--- config.mk ---
export PLATFORM = ihp-sg13g2
export DESIGN_NAME = bullet_collider
export DESIGN_NICKNAME = d
export VERILOG_FILES = /design/src/rtl/bullet_pkg.sv /design/src/rtl/aabb_overlap.sv /design/src/rtl/bullet_collider.sv
export SDC_FILE = /design/constraint.sdc
export NUM_CORES = 1
export LEC_CHECK = 0
export BUFFER_PORTS_ARGS = -buffer_cell sg13g2_buf_2
export CAP_MARGIN = 10
export CORE_MARGIN = 35
export CORE_UTILIZATION = 33
export CTS_BUF_LIST = sg13g2_buf_8
export DETAILED_ROUTE_END_ITERATION = 10
export SYNTH_ARGS = -nofsm -noshare
export SYNTH_HDL_FRONTEND = slang
export SYNTH_SLANG_ARGS = --single-unit
--- constraint.sdc ---
create_clock -name clk -period 4.79 [get_ports clk]
set_input_delay 0.479 -clock clk [delete_from_list [all_inputs] [get_ports clk]]
set_output_delay 0.479 -clock clk [all_outputs]
set_load 0.02 [all_outputs]
--- src/rtl/bullet_pkg.sv ---
// rtl/bullet_pkg.sv - shared bullet colour codes, field slices and collider states
package bullet_pkg;

    localparam logic [1:0] COLOR_WHITE = 2'b00;
    localparam logic [1:0] COLOR_GREEN = 2'b01;
    localparam logic [1:0] COLOR_BLUE  = 2'b10;
    localparam logic [1:0] COLOR_NONE  = 2'b11;

    // position packs {x, y}, size packs {width, height}
    localparam int X_HI = 15;
    localparam int X_LO = 8;
    localparam int Y_HI = 7;
    localparam int Y_LO = 0;

    typedef enum logic [1:0] {
        S_IDLE  = 2'd0,
        S_CHECK = 2'd1,
        S_HIT   = 2'd2,
        S_DONE  = 2'd3
    } collider_state_t;

endpackage

--- src/rtl/aabb_overlap.sv ---
// rtl/aabb_overlap.sv - strict axis-aligned box overlap test between two boxes
module aabb_overlap
    import bullet_pkg::*;
(
    input  logic [15:0] i_pos_a,
    input  logic [15:0] i_size_a,
    input  logic [15:0] i_pos_b,
    input  logic [15:0] i_size_b,
    output logic        o_overlap
);

    logic [8:0] w_ax, w_ay, w_aw, w_ah;
    logic [8:0] w_bx, w_by, w_bw, w_bh;
    logic       w_nonzero;

    assign w_ax = {1'b0, i_pos_a[X_HI:X_LO]};
    assign w_ay = {1'b0, i_pos_a[Y_HI:Y_LO]};
    assign w_aw = {1'b0, i_size_a[X_HI:X_LO]};
    assign w_ah = {1'b0, i_size_a[Y_HI:Y_LO]};
    assign w_bx = {1'b0, i_pos_b[X_HI:X_LO]};
    assign w_by = {1'b0, i_pos_b[Y_HI:Y_LO]};
    assign w_bw = {1'b0, i_size_b[X_HI:X_LO]};
    assign w_bh = {1'b0, i_size_b[Y_HI:Y_LO]};

    // A degenerate box sitting strictly inside the other would otherwise pass
    assign w_nonzero = (w_aw != 9'd0) && (w_ah != 9'd0) && (w_bw != 9'd0) && (w_bh != 9'd0);

    assign o_overlap = w_nonzero
                    && (w_ax < w_bx + w_bw) && (w_bx < w_ax + w_aw)
                    && (w_ay < w_by + w_bh) && (w_by < w_ay + w_ah);

endmodule

--- src/rtl/bullet_collider.sv ---
// rtl/bullet_collider.sv - per-frame bullet scan, hit clearing and player HP tracking
module bullet_collider
    import bullet_pkg::*;
#(
    parameter int NUM_BULLETS   = 3,
    parameter int HP_MAX        = 100,
    parameter int DMG_WHITE     = 5,
    parameter int DMG_BLUE      = 5,
    parameter int HEAL_GREEN    = 2,
    parameter int INVULN_FRAMES = 4
) (
    input  logic        clk,
    input  logic        reset,
    input  logic        isRun,
    input  logic        tick,
    output logic [2:0]  index,
    input  logic [15:0] position,
    input  logic [15:0] size,
    input  logic [1:0]  color,
    input  logic        isRender,
    input  logic [15:0] playerPosition,
    input  logic [15:0] playerSize,
    input  logic        playerMoving,
    output logic        isCollide,
    output logic [7:0]  hp,
    output logic        isDead,
    output logic        scanDone
);

    localparam logic [2:0] LAST_IDX = 3'(NUM_BULLETS - 1);

    collider_state_t r_state, w_state_nx;
    logic [2:0]      r_index, w_index_nx;
    logic [7:0]      r_hp, w_hp_nx;
    logic [3:0]      r_inv, w_inv_nx;
    logic            r_dmg_scan, w_dmg_scan_nx;

    logic       w_overlap, w_hit, w_last;
    logic [7:0] w_hp_white, w_hp_blue, w_hp_green;
    logic [8:0] w_hp_heal;

    aabb_overlap u_overlap (
        .i_pos_a   (position),
        .i_size_a  (size),
        .i_pos_b   (playerPosition),
        .i_size_b  (playerSize),
        .o_overlap (w_overlap)
    );

    assign w_hit  = isRender && w_overlap && (color != COLOR_NONE);
    assign w_last = (r_index == LAST_IDX);

    assign w_hp_white = (r_hp < 8'(DMG_WHITE)) ? 8'd0 : r_hp - 8'(DMG_WHITE);
    assign w_hp_blue  = (r_hp < 8'(DMG_BLUE))  ? 8'd0 : r_hp - 8'(DMG_BLUE);
    assign w_hp_heal  = {1'b0, r_hp} + 9'(HEAL_GREEN);
    assign w_hp_green = (w_hp_heal > 9'(HP_MAX)) ? 8'(HP_MAX) : w_hp_heal[7:0];

    always_ff @(posedge clk or posedge reset) begin
        if (reset) begin
            r_state    <= S_IDLE;
            r_index    <= 3'd0;
            r_hp       <= 8'(HP_MAX);
            r_inv      <= 4'd0;
            r_dmg_scan <= 1'b0;
        end else begin
            r_state    <= w_state_nx;
            r_index    <= w_index_nx;
            r_hp       <= w_hp_nx;
            r_inv      <= w_inv_nx;
            r_dmg_scan <= w_dmg_scan_nx;
        end
    end

    always_comb begin
        w_state_nx    = r_state;
        w_index_nx    = r_index;
        w_hp_nx       = r_hp;
        w_inv_nx      = r_inv;
        w_dmg_scan_nx = r_dmg_scan;
        if (!isRun) begin
            w_state_nx    = S_IDLE;
            w_index_nx    = 3'd0;
            w_hp_nx       = 8'(HP_MAX);
            w_inv_nx      = 4'd0;
            w_dmg_scan_nx = 1'b0;
        end else begin
            case (r_state)
                S_IDLE: begin
                    if (tick && (r_hp != 8'd0)) begin
                        w_state_nx    = S_CHECK;
                        w_index_nx    = 3'd0;
                        w_dmg_scan_nx = 1'b0;
                    end
                end
                S_CHECK: begin
                    if (w_hit) begin
                        w_state_nx = S_HIT;
                    end else if (w_last) begin
                        w_state_nx = S_DONE;
                    end else begin
                        w_index_nx = r_index + 3'd1;
                    end
                end
                S_HIT: begin
                    if (color == COLOR_GREEN) begin
                        w_hp_nx = w_hp_green;
                    end else if ((r_inv == 4'd0) && (color == COLOR_WHITE)) begin
                        w_hp_nx       = w_hp_white;
                        w_inv_nx      = 4'(INVULN_FRAMES);
                        w_dmg_scan_nx = 1'b1;
                    end else if ((r_inv == 4'd0) && (color == COLOR_BLUE) && playerMoving) begin
                        w_hp_nx       = w_hp_blue;
                        w_inv_nx      = 4'(INVULN_FRAMES);
                        w_dmg_scan_nx = 1'b1;
                    end
                    if (w_last) begin
                        w_state_nx = S_DONE;
                    end else begin
                        w_state_nx = S_CHECK;
                        w_index_nx = r_index + 3'd1;
                    end
                end
                S_DONE: begin
                    // The scan that armed the counter does not consume one of its frames
                    if ((r_inv != 4'd0) && !r_dmg_scan) begin
                        w_inv_nx = r_inv - 4'd1;
                    end
                    w_state_nx = S_IDLE;
                end
                default: w_state_nx = S_IDLE;
            endcase
        end
    end

    assign index     = r_index;
    assign hp        = r_hp;
    assign isCollide = (r_state == S_HIT);
    assign scanDone  = (r_state == S_DONE);
    assign isDead    = (r_hp == 8'd0);

endmodule

Word-level counts from Yosys, hierarchy flattened
Index checks and enable logic that the tools add are counted.
{"block": "classes", "add_sub_neg": 8, "order_cmp": 6, "eq_ne": 18, "muxes": 30, "n_reduce_logical": 30}
{"cell": "8-bit 2-to-1 mux", "n": 7}
{"cell": "8-bit by 8-bit adder with 9-bit output", "n": 4}
{"cell": "8-bit by 9-bit less-than comparator with 1-bit output", "n": 4}
{"cell": "9-bit nonzero test", "n": 4}
{"cell": "4-bit 2-to-1 mux", "n": 5}
{"cell": "1-bit logical AND", "n": 14}
{"cell": "3-bit 2-to-1 mux", "n": 4}
{"cell": "2-bit 2-to-1 mux", "n": 5}
{"cell": "8-bit by 2-bit adder with 9-bit output (second input constant)", "n": 1}
{"cell": "9-bit by 7-bit greater-than comparator with 1-bit output (second input constant)", "n": 1}
{"cell": "3-bit != test (second input constant)", "n": 3}
{"cell": "3-bit one-hot mux with 3 select lines", "n": 1}
{"cell": "8-bit logical NOT", "n": 1}
{"cell": "8-bit by 3-bit less-than comparator with 1-bit output (second input constant)", "n": 1}
{"cell": "4-bit by 1-bit != test with 1-bit output (second input constant)", "n": 2}
{"cell": "2-bit one-hot mux with 4 select lines", "n": 1}
{"cell": "4-bit one-hot mux with 2 select lines", "n": 1}
{"cell": "4-bit AND reduction", "n": 2}
{"cell": "8-bit nonzero test", "n": 1}
{"cell": "8-bit by 3-bit subtractor with 8-bit output (second input constant)", "n": 1}
{"cell": "2-bit == test (second input constant)", "n": 3}
{"cell": "3-bit by 1-bit != test with 1-bit output (second input constant)", "n": 2}
{"cell": "1-bit 2-to-1 mux", "n": 5}
{"cell": "2-bit by 1-bit == test with 1-bit output (second input constant)", "n": 2}
{"cell": "other kinds (15)", "n": 17}
{"block": "word_totals", "reg_bits": 18, "in_bits": 72, "output_inout_bits": 14, "elab_cells": 97}

Logic depth before layout (Yosys ltp)
Gate-level depths: netlist of the first run.
{"block": "logic_depth", "word_depth": 13, "depth_mapped": 14, "mapped_depth_nobuf": 12}

Modules after synthesis
From an unflattened synthesis of the first run, not the netlist that was laid out.
{"block": "unflattened", "cells_unflattened": 493, "area_unflattened_um2": 5517.0}
{"mod": "aabb_overlap", "instances": 1, "cells_per_inst": 319, "area_per_inst_um2": 3162.2, "seq_area_each_um2": 0.0}
{"mod": "bullet_collider", "instances": 1, "cells_per_inst": 174, "area_per_inst_um2": 2354.8, "seq_area_each_um2": 881.8}

Worst setup path after synthesis of the first run
Ideal clock, no wire load.
{"block": "synth_timing", "kind": "input to register", "start": "in position[0]", "end": "reg r_index[1] (netlist: index[1])", "setup_time_ps": 138, "t_arrival_ps": 1987, "required_ps": 4652, "path_slack_ps": 2665, "stages": 14, "path_buffers": 2, "cell_sequence": "buf_16 > nand3_1 > a221oi_1 > a21oi_2 > a21oi_1 > mux2_2 > nor2_1 > and3_1 > o21ai_1 > a21o_1 > nand4_1 > buf_4 > nand2_2 > a221oi_1"}
{"block": "synth_between", "elab_chain_len": 7, "word_cells_on_any_way": 9, "cone_classes": "1 x add/sub; 2 x order compare; 1 x eq/ne; 5 x reduce/logical"}
{"element": "start: declaration", "line": "bullet_collider.sv:17", "source": "input logic [15:0] position,"}
{"element": "8-bit by 8-bit adder with 9-bit output or 8-bit by 9-bit less-than comparator with 1-bit output (tied branches)", "line": "aabb_overlap.sv:30", "source": "&& (w_ay < w_by + w_bh) && (w_by < w_ay + w_ah);"}
{"element": "8-bit by 9-bit less-than comparator with 1-bit output or 1-bit logical AND (tied branches)", "line": "aabb_overlap.sv:30"}
{"element": "1-bit logical AND (*)", "line": "aabb_overlap.sv:30"}
{"element": "1-bit logical AND (*) (2 in a row)", "line": "bullet_collider.sv:50", "source": "assign w_hit = isRender && w_overlap && (color != COLOR_NONE);"}
{"element": "3-bit != test (no line) (*)"}
{"element": "3-bit AND reduction (no line) (*)"}
{"element": "end signal: assignment", "line": "bullet_collider.sv:67", "source": "r_index <= w_index_nx;"}
{"element": "end: declaration", "line": "bullet_collider.sv:33", "source": "logic [2:0] r_index, w_index_nx;"}
Every way passes the cells marked *; elsewhere a longest branch is shown, timed or not.
A chain may end at the register's enable or synchronous reset.

Final worst setup path of the first run
{"block": "layout_timing", "start": "in position[0]", "end": "reg r_index[2] (netlist: index[2])"}
Same word-level chain as after synthesis.

==> impl_metrics.toml, run 1 <==
[outcome]
status = "complete, no violations"

[die]
ioPinCount = 86
die_w_um = 202
fp.dieH_um = 202
initial_core_util_pct = 33.8
taps = 0
rows = 34
fp.dieArea_sq_um = 40700
core-area_sq_um = 16900

[yosys]
synthTopCellsByCount = "58 x o21ai_1, 56 x nor2_1, 54 x nand2_1"
yosys_warnings = 1
yosys-top-cells-area = "dfrbpq_1 15%, o21ai_1 9.2%, xnor2_1 8.4%, a21oi_1 7.8%, nor2_1 7.1%"
synth_seq_area_share_pct = 15.4
synth_top_flop_cell = "dfrbpq_1"
synth.avg_cell_area_sq_um = 10.9
synth_cell_type_count = 33
synth_top_area_share_pct = 15.4
yosys.area.top_type = "dfrbpq_1"
ys_ff_latch = 18
yosysMostFrequentCell = "o21ai_1"
syn_nets = 598
synth_cells = 526
synthesis.area_sq_um = 5720

[grt]
grt_remaining_overflow = 0
antenna_found_initial = 0
first_global_vias = 3561
track_usage_pct = 4.76
grt_pass1_wl_um = 23100
grt_max_degree = 9

[timing]
hold_violations = 0
tns_ns = 0
drv_slew = 0
finalWorstSetupSlack_ns = 2.31
max_freq_mhz = 404
hold_ws_ns = 0.287
rsz0062_at_grt = "no"
worst_slew_pin_slew_ns = 0.517
maxSlewHeadroom_pct = 79.4
fin_crit_sh_pct = 51.7
setup_viol = 0
drv_fanout = 0
clock_skew_ns = 0.00250
min_period_ns = 2.48

[place]
dp_hpwl_um = 13100
port_buffers = 85
place_area_sq_um = 6240
dpl.cell_count = 589
gp_congestion = 0.509
dp_slack_ns = 2.19

[routing]
vias_per_cell = 6.34
routedWlPerCell_um = 25.4
maxUsedRoutingLayer = "Metal5"
drc = 0
drtIter0Drc = 274
wl_metal4_um = 446
ant_nets = 0
dr_total_vias = 3778
drt-pass1-iter-count = 5
drt-metal2-wl_um = 8460
wl_metal3_um = 6210
wirelength_um = 15100

[flow_run]
cap_viol_max_count = 0

[pwr]
power.density_nw_per_um2 = 83.5
p_leak_nw = 671
ir_worst_vdd_mv = 1.99
power_uw = 532

[layout]
fin_nets = 668
drive_gt1_share_pct = 15.8
stdcell_count = 596
post-route-util_pct = 37.7
num_antenna_cells = 0
area_growth_syn_to_layout_pct = 11.3
n_fill_cell = 1176
final_area_sq_um = 6370

[clocking]
ctsHtreeMaxLevel = 2
cts_inserted_buffers = 5
cts_setup_buffers = 0
clock_latency_ns = 0.14
cts.hold.buffers_added = 0
root_buffer = "buf_8"
clock-sinks = 18
tritoncts = "done"
clkTransAtPathRegs_ns = 0.03
cts_buffer_depth = 2
cts.repair.resized = 0

[critical_path]
cp-start-kind = "primary input"
path_class = "in2reg"
crit_chain = "buf_2 > buf_1 > nand3_1 > a221oi_1 > xnor2_1 > a221oi_1 > o21ai_1 > a22oi_1 > or4_1 > a21o_1 > nand4_1 > a22oi_1 > o21ai_1"
max_stage_delay_ns = 0.31
path_max_fanout = 8
crit_family = "compound AO/OA/AOI/OAI gates"
rrSetupSlack_ns = 3.13
crit_buf_inv = 2
cp.arrival_ns = 2.50
worst_setup_path_end_kind = "flop"
cp_slowest_cell = "nand4_1"
critPathRequiredTime_ns = 4.81

[hold_path]
hold_path.class = "reg2reg"
==> flip-flops by register name (all words and copies together), names as in the netlist <==
name and cells:
hp 8, r_inv 4, r_state 2, r_dmg_scan 1, index 3
==> report_power, final <==
part	switching (mW)	total, mW	internal (mW)
clock	0.0435	0.122	0.0780
sequential	0.00367	0.213	0.209
combinational	0.113	0.197	0.0842
==> cells by family after synthesis <==
| family | Yosys count | synth area share (%) |
|---|---|---|
| compound gates | 153 | 27.1 |
| buf+inv | 71 | 9.39 |
| mux | 3 | 0.983 |
| xor+xnor | 44 | 11.2 |
| flops | 18 | 15.4 |
| simple gates | 237 | 36.0 |
==> final timing paths <==
check,start,cells past startpoint,endpoint
min reg2reg,r_inv[3],1,r_inv[3]
max,position[0],13,index[2]
max reg2reg,r_inv[0],9,hp[2]
max in group asynchronous,reset,3,r_state[0]
min,r_inv[3],1,r_inv[3]
min in group asynchronous,reset,2,hp[0]
==> final cells by class <==
cell class | count | area, sq um | area share, %
clock buffer | 5 | 118 | 1.85
clock inverter | 2 | 10.9 | 0.171
inverter | 39 | 212 | 3.33
multi-input combinational | 437 | 4300 | 67.5
sequential | 18 | 882 | 13.8
timing repair buffer | 95 | 844 | 13.2
==> metal layers <==
| metal | GRT usage, % | up-vias |
|---|---|---|
| Metal5 | 0 | - |
| Metal4 | 0.0421 | 2 |
| Metal3 | 7.03 | 127 |
| Metal2 | 12.5 | 1676 |
| Metal1 | - | 1973 |
==> placed cells by master (no fill, tap or decap), types with 9 or more instances in the layout <==
master and n:
xor2_1 11, nand4_1 9, nor4_1 13, buf_2 85, nand3_1 15, nor3_1 18, xnor2_1 33, a21o_1 13
nor2_1 56, dfrbpq_1 18, a21oi_1 49, or2_1 13, inv_1 41, and2_1 10, nor2b_1 16, a22oi_1 18
a221oi_1 13, nand2b_1 16, o21ai_1 58, nand2_1 54, buf_1 10
Note: power is estimated with default switching activity, not from simulation.
==> inputs of run 2 (changes only) <==
==> constraint.sdc (replaced) <==
create_clock -name clk -period 2.5 [get_ports clk]
set_input_delay 0.25 -clock clk [delete_from_list [all_inputs] [get_ports clk]]
set_output_delay 0.25 -clock clk [all_outputs]
set_load 0.02 [all_outputs]
==> impl_metrics.toml, run 2 (synthesized netlist as in run 1, its figures left out) <==
[die]
die_w_um = 202
ioPinCount = 86
core-area_sq_um = 16900
fp.dieH_um = 202
rows = 34
taps = 0
fp.dieArea_sq_um = 40700
initial_core_util_pct = 33.8

[grt]
track_usage_pct = 4.74
use_metal3_pct = 6.99
grt_use_metal2_pct = 12.6
grt_use_metal4_pct = 0
first_global_vias = 3591
grt_pass1_wl_um = 23100
antenna_found_initial = 0
grt_remaining_overflow = 0
top_usage_layer = "Metal2"
grt_max_degree = 9

[clocking]
clock_latency_ns = 0.14
cts_buffer_depth = 2
clock-sinks = 18
cts.repair.resized = 0
clkTransAtPathRegs_ns = 0.02
tritoncts = "done"
root_buffer = "buf_8"
cts.hold.buffers_added = 0
cts_setup_buffers = 0
ctsHtreeMaxLevel = 2
cts_inserted_buffers = 5

[timing]
max_freq_mhz = 459
worst_slew_pin_slew_ns = 0.490
rsz0062_at_grt = "no"
fin_crit_sh_pct = 87.2
setup_viol = 0
maxSlewHeadroom_pct = 80.5
tns_ns = 0
hold_ws_ns = 0.292
drv_fanout = 0
drv_slew = 0
clock_skew_ns = 0.00299
min_period_ns = 2.18
finalWorstSetupSlack_ns = 0.320
hold_violations = 0

[pwr]
p_leak_nw = 673
power.density_nw_per_um2 = 160
ir_worst_vdd_mv = 3.21
power_mw = 1.02

[routing]
dr_total_vias = 3778
drtIter0Drc = 243
routedWlPerCell_um = 25.2
drt-pass1-iter-count = 4
wirelength_um = 15000
wl_metal4_um = 643
drc = 0
vias_per_cell = 6.34
wl_metal3_um = 6120
drt-metal2-wl_um = 8280
ant_nets = 0

[critical_path]
critPathRequiredTime_ns = 2.52
path_max_fanout = 6
cp-start-kind = "primary input"
crit_buf_inv = 1
crit_family = "compound AO/OA/AOI/OAI gates"
cp.arrival_ns = 2.20
cp_slowest_cell = "nand4_1"
path_class = "in2reg"
crit_chain = "buf_2 > nand3_1 > a221oi_1 > xnor2_1 > a221oi_1 > o21ai_1 > a22oi_1 > or4_1 > a21o_1 > nand4_1 > a22oi_1 > o21ai_1"
max_stage_delay_ns = 0.32
worst_setup_path_end_kind = "flop"
rrSetupSlack_ns = 0.86

[place]
dp_hpwl_um = 13000
dpl.cell_count = 589
port_buffers = 85
place_area_sq_um = 6240
gp_congestion = 0.508
dp_slack_ns = 0.198

[layout]
largest_reg_flops = 8
post-route-util_pct = 37.7
area_growth_syn_to_layout_pct = 11.3
final_area_sq_um = 6370
num_antenna_cells = 0
final_common_cell = "buf_2"
n_fill_cell = 1175
final_cell_mix = "85 x buf_2, 58 x o21ai_1, 56 x nor2_1"
drive_gt1_share_pct = 15.8
stdcell_count = 596
fin_nets = 668

[hold_path]
hold_path.class = "reg2reg"

[flow_run]
cap_viol_max_count = 0

[outcome]
status = "complete, no violations"
run 2: cell type report:
type	instances	area, sq um	share of cell area [%]
clock inverters	2	10.9	0.171
clock buffers	5	118	1.85
inverters	39	212	3.33
multi-input cells	437	4300	67.5
flip-flops and latches	18	882	13.8
repair buffers	95	844	13.2
run 2: worst reg2reg max path, stage by stage (launching register included):
cell and delay [ns]:
dfrbpq_1 0.20, or2_1 0.15, nor2_1 0.09, nand2b_1 0.10
a221oi_1 0.44, and2_1 0.20, o21ai_1 0.07, nor3_1 0.11
o21ai_1 0.08, o21ai_1 0.05
run 2: path summary, 6_finish.rpt:
kind                       endpoint  cells after the start     start
max                        index[2]                     12   size[0]
min                        r_inv[3]                      1  r_inv[3]
max reg2reg                   hp[2]                      9  r_inv[0]
min reg2reg                r_inv[3]                      1  r_inv[3]
max in group asynchronous  index[1]                      3     reset
min in group asynchronous     hp[3]                      2     reset
run 2: power by group:
part	internal, mW	switching [mW]	total (mW)
Combinational	0.161	0.215	0.377
Sequential	0.401	0.00707	0.408
Clock	0.149	0.0813	0.231
run 2: layer usage:
layer | share of wire (%) | up-vias
Metal5 | 0 | -
Metal3 | 41 | 115
Metal4 | 4.3 | 0
Metal2 | 55 | 1693
Metal1 | - | 1970
==> inputs of run 3 (changes only) <==
--- a/config.mk
+++ b/config.mk
@@ -8,9 +8,10 @@
 export BUFFER_PORTS_ARGS = -buffer_cell sg13g2_buf_2
 export CAP_MARGIN = 10
 export CORE_MARGIN = 35
-export CORE_UTILIZATION = 33
+export CORE_UTILIZATION = 58
 export CTS_BUF_LIST = sg13g2_buf_8
 export DETAILED_ROUTE_END_ITERATION = 10
+export PLACE_DENSITY = 0.84
 export SYNTH_ARGS = -nofsm -noshare
 export SYNTH_HDL_FRONTEND = slang
 export SYNTH_SLANG_ARGS = --single-unit
==> impl_metrics.toml, run 3 (synthesized netlist as in run 1, its figures left out) <==
[layout]
largest_reg_flops = 8
fin_nets = 669
n_fill_cell = 534
drive_gt1_share_pct = 15.7
final_cell_mix = "85 x buf_2, 58 x o21ai_1, 56 x nor2_1"
area_growth_syn_to_layout_pct = 11.4
seq_area_sq_um = 882
multiInputGateArea_sq_um = 4300
num_antenna_cells = 0
final_common_cell = "buf_2"
stdcell_count = 597

[clocking]
cts_inserted_buffers = 5
ctsHtreeMaxLevel = 2
cts.hold.buffers_added = 0
cts.repair.resized = 0
tritoncts = "done"
clkTransAtPathRegs_ns = 0.02
root_buffer = "buf_8"
cts_buffer_depth = 2
clock-sinks = 18
cts_setup_buffers = 0
clock_latency_ns = 0.14

[critical_path]
crit_chain = "buf_2 > nand3_1 > a221oi_1 > xnor2_1 > a221oi_1 > o21ai_1 > and3_1 > o21ai_1 > a21o_1 > nand4_1 > a22oi_1 > o21ai_1"
cp_common_cell = "o21ai_1"
cp_slowest_cell = "nand4_1"
worst_r2r_endpoint = "hp[2]"
path_class = "in2reg"
ff2ff_path_depth = 9
cp.arrival_ns = 2.13
cp-start-kind = "primary input"
r2r-start = "hp[0]"
path_max_fanout = 6
worst_setup_path_end_kind = "flop"
max_stage_delay_ns = 0.30
rrSetupSlack_ns = 0.91
critPathRequiredTime_ns = 2.52

[grt]
grt_remaining_overflow = 0
antenna_found_initial = 0
grt_pass1_wl_um = 22100
track_usage_pct = 6.40
grt_max_degree = 9
first_global_vias = 3655

[die]
taps = 0
initial_core_util_pct = 61.2
rows = 25
fp.dieArea_sq_um = 28700
fp.dieH_um = 169
core-area_sq_um = 9340
ioPinCount = 86
die_w_um = 169

[routing]
routedWlPerCell_um = 23.9
dr_total_vias = 3778
vias_per_cell = 6.33
ant_nets = 0
drc = 0
drt-pass1-iter-count = 4
drtIter0Drc = 265
wirelength_um = 14300

[timing]
max_freq_mhz = 473
min_period_ns = 2.11
tns_ns = 0
hold_violations = 0
setup_viol = 0
clock_skew_ns = 0.00129
drv_fanout = 0
hold_ws_ns = 0.287
maxSlewHeadroom_pct = 85.4
rsz0062_at_grt = "no"
fin_crit_sh_pct = 84.5
drv_slew = 0
finalWorstSetupSlack_ns = 0.388
worst_slew_pin_slew_ns = 0.365

[place]
dp_slack_ns = 0.256
dpl.cell_count = 590
port_buffers = 85
gp_congestion = 0.539
dp_hpwl_um = 12300

[hold_path]
hold_end = "r_inv[3]"
hold_depth = 1
min_from = "r_inv[3]"
hold_path.class = "reg2reg"

[pwr]
p_leak_nw = 208
power_mw = 1.01
power.density_nw_per_um2 = 159
ir_worst_vdd_mv = 1.83

[flow_run]
cap_viol_max_count = 0

[outcome]
status = "complete, no violations"
[run 3: changes by cell type in the layout (fill, tap and decap cells not counted)]
cell   previous run  this run
buf_1            10        11
[run 3: stage by stage]
step	cell area (sq um)	utilization, %
2_1_floorplan	5720	-
3_3_place_gp	6250	66.9
3_5_place_dp	6250	66.9
4_1_cts	6380	68.2
5_1_grt	6380	68.2
6_report	6380	68.2
[run 3: layout make-up]
class	count	share of cell area, %
flip-flops and latches	18	13.8
repair buffers	96	13.3
clock inverters	2	0.171
inverters	39	3.33
clock buffers	5	1.85
multi-input cells	437	67.5
[run 3: power breakdown]
group | internal, mW | switching (mW)
registers | 0.401 | 0.00770
logic | 0.161 | 0.214
clock network | 0.149 | 0.0802
[run 3: per-layer routing]
layer   vias up  global-route usage, %  routed length [um]
Metal1     1971                      -                   -
Metal2     1687                   16.7                7860
Metal3      120                   9.54                5800
Metal4        0                  0.138                 631
Metal5        -                      0                   0
[run 3: critical path, delay by kind of cell]
| family | cells | cell delay [ns] |
|---|---|---|
| AOI/OAI and AO/OA | 7 | 1.11 |
| and+or+nand+nor | 3 | 0.53 |
| xor gates and xnor gates | 1 | 0.15 |
| buffers and inverters | 1 | 0.08 |
[run 3: worst max-delay path by stage]
stage | start | to
4_1_cts | position[1] | index[2]
3_3_place_gp | position[1] | index[2]
6_report | position[1] | index[2]
5_1_grt | position[1] | index[1]
3_5_place_dp | position[1] | index[2]
2_1_floorplan | position[0] | index[1]
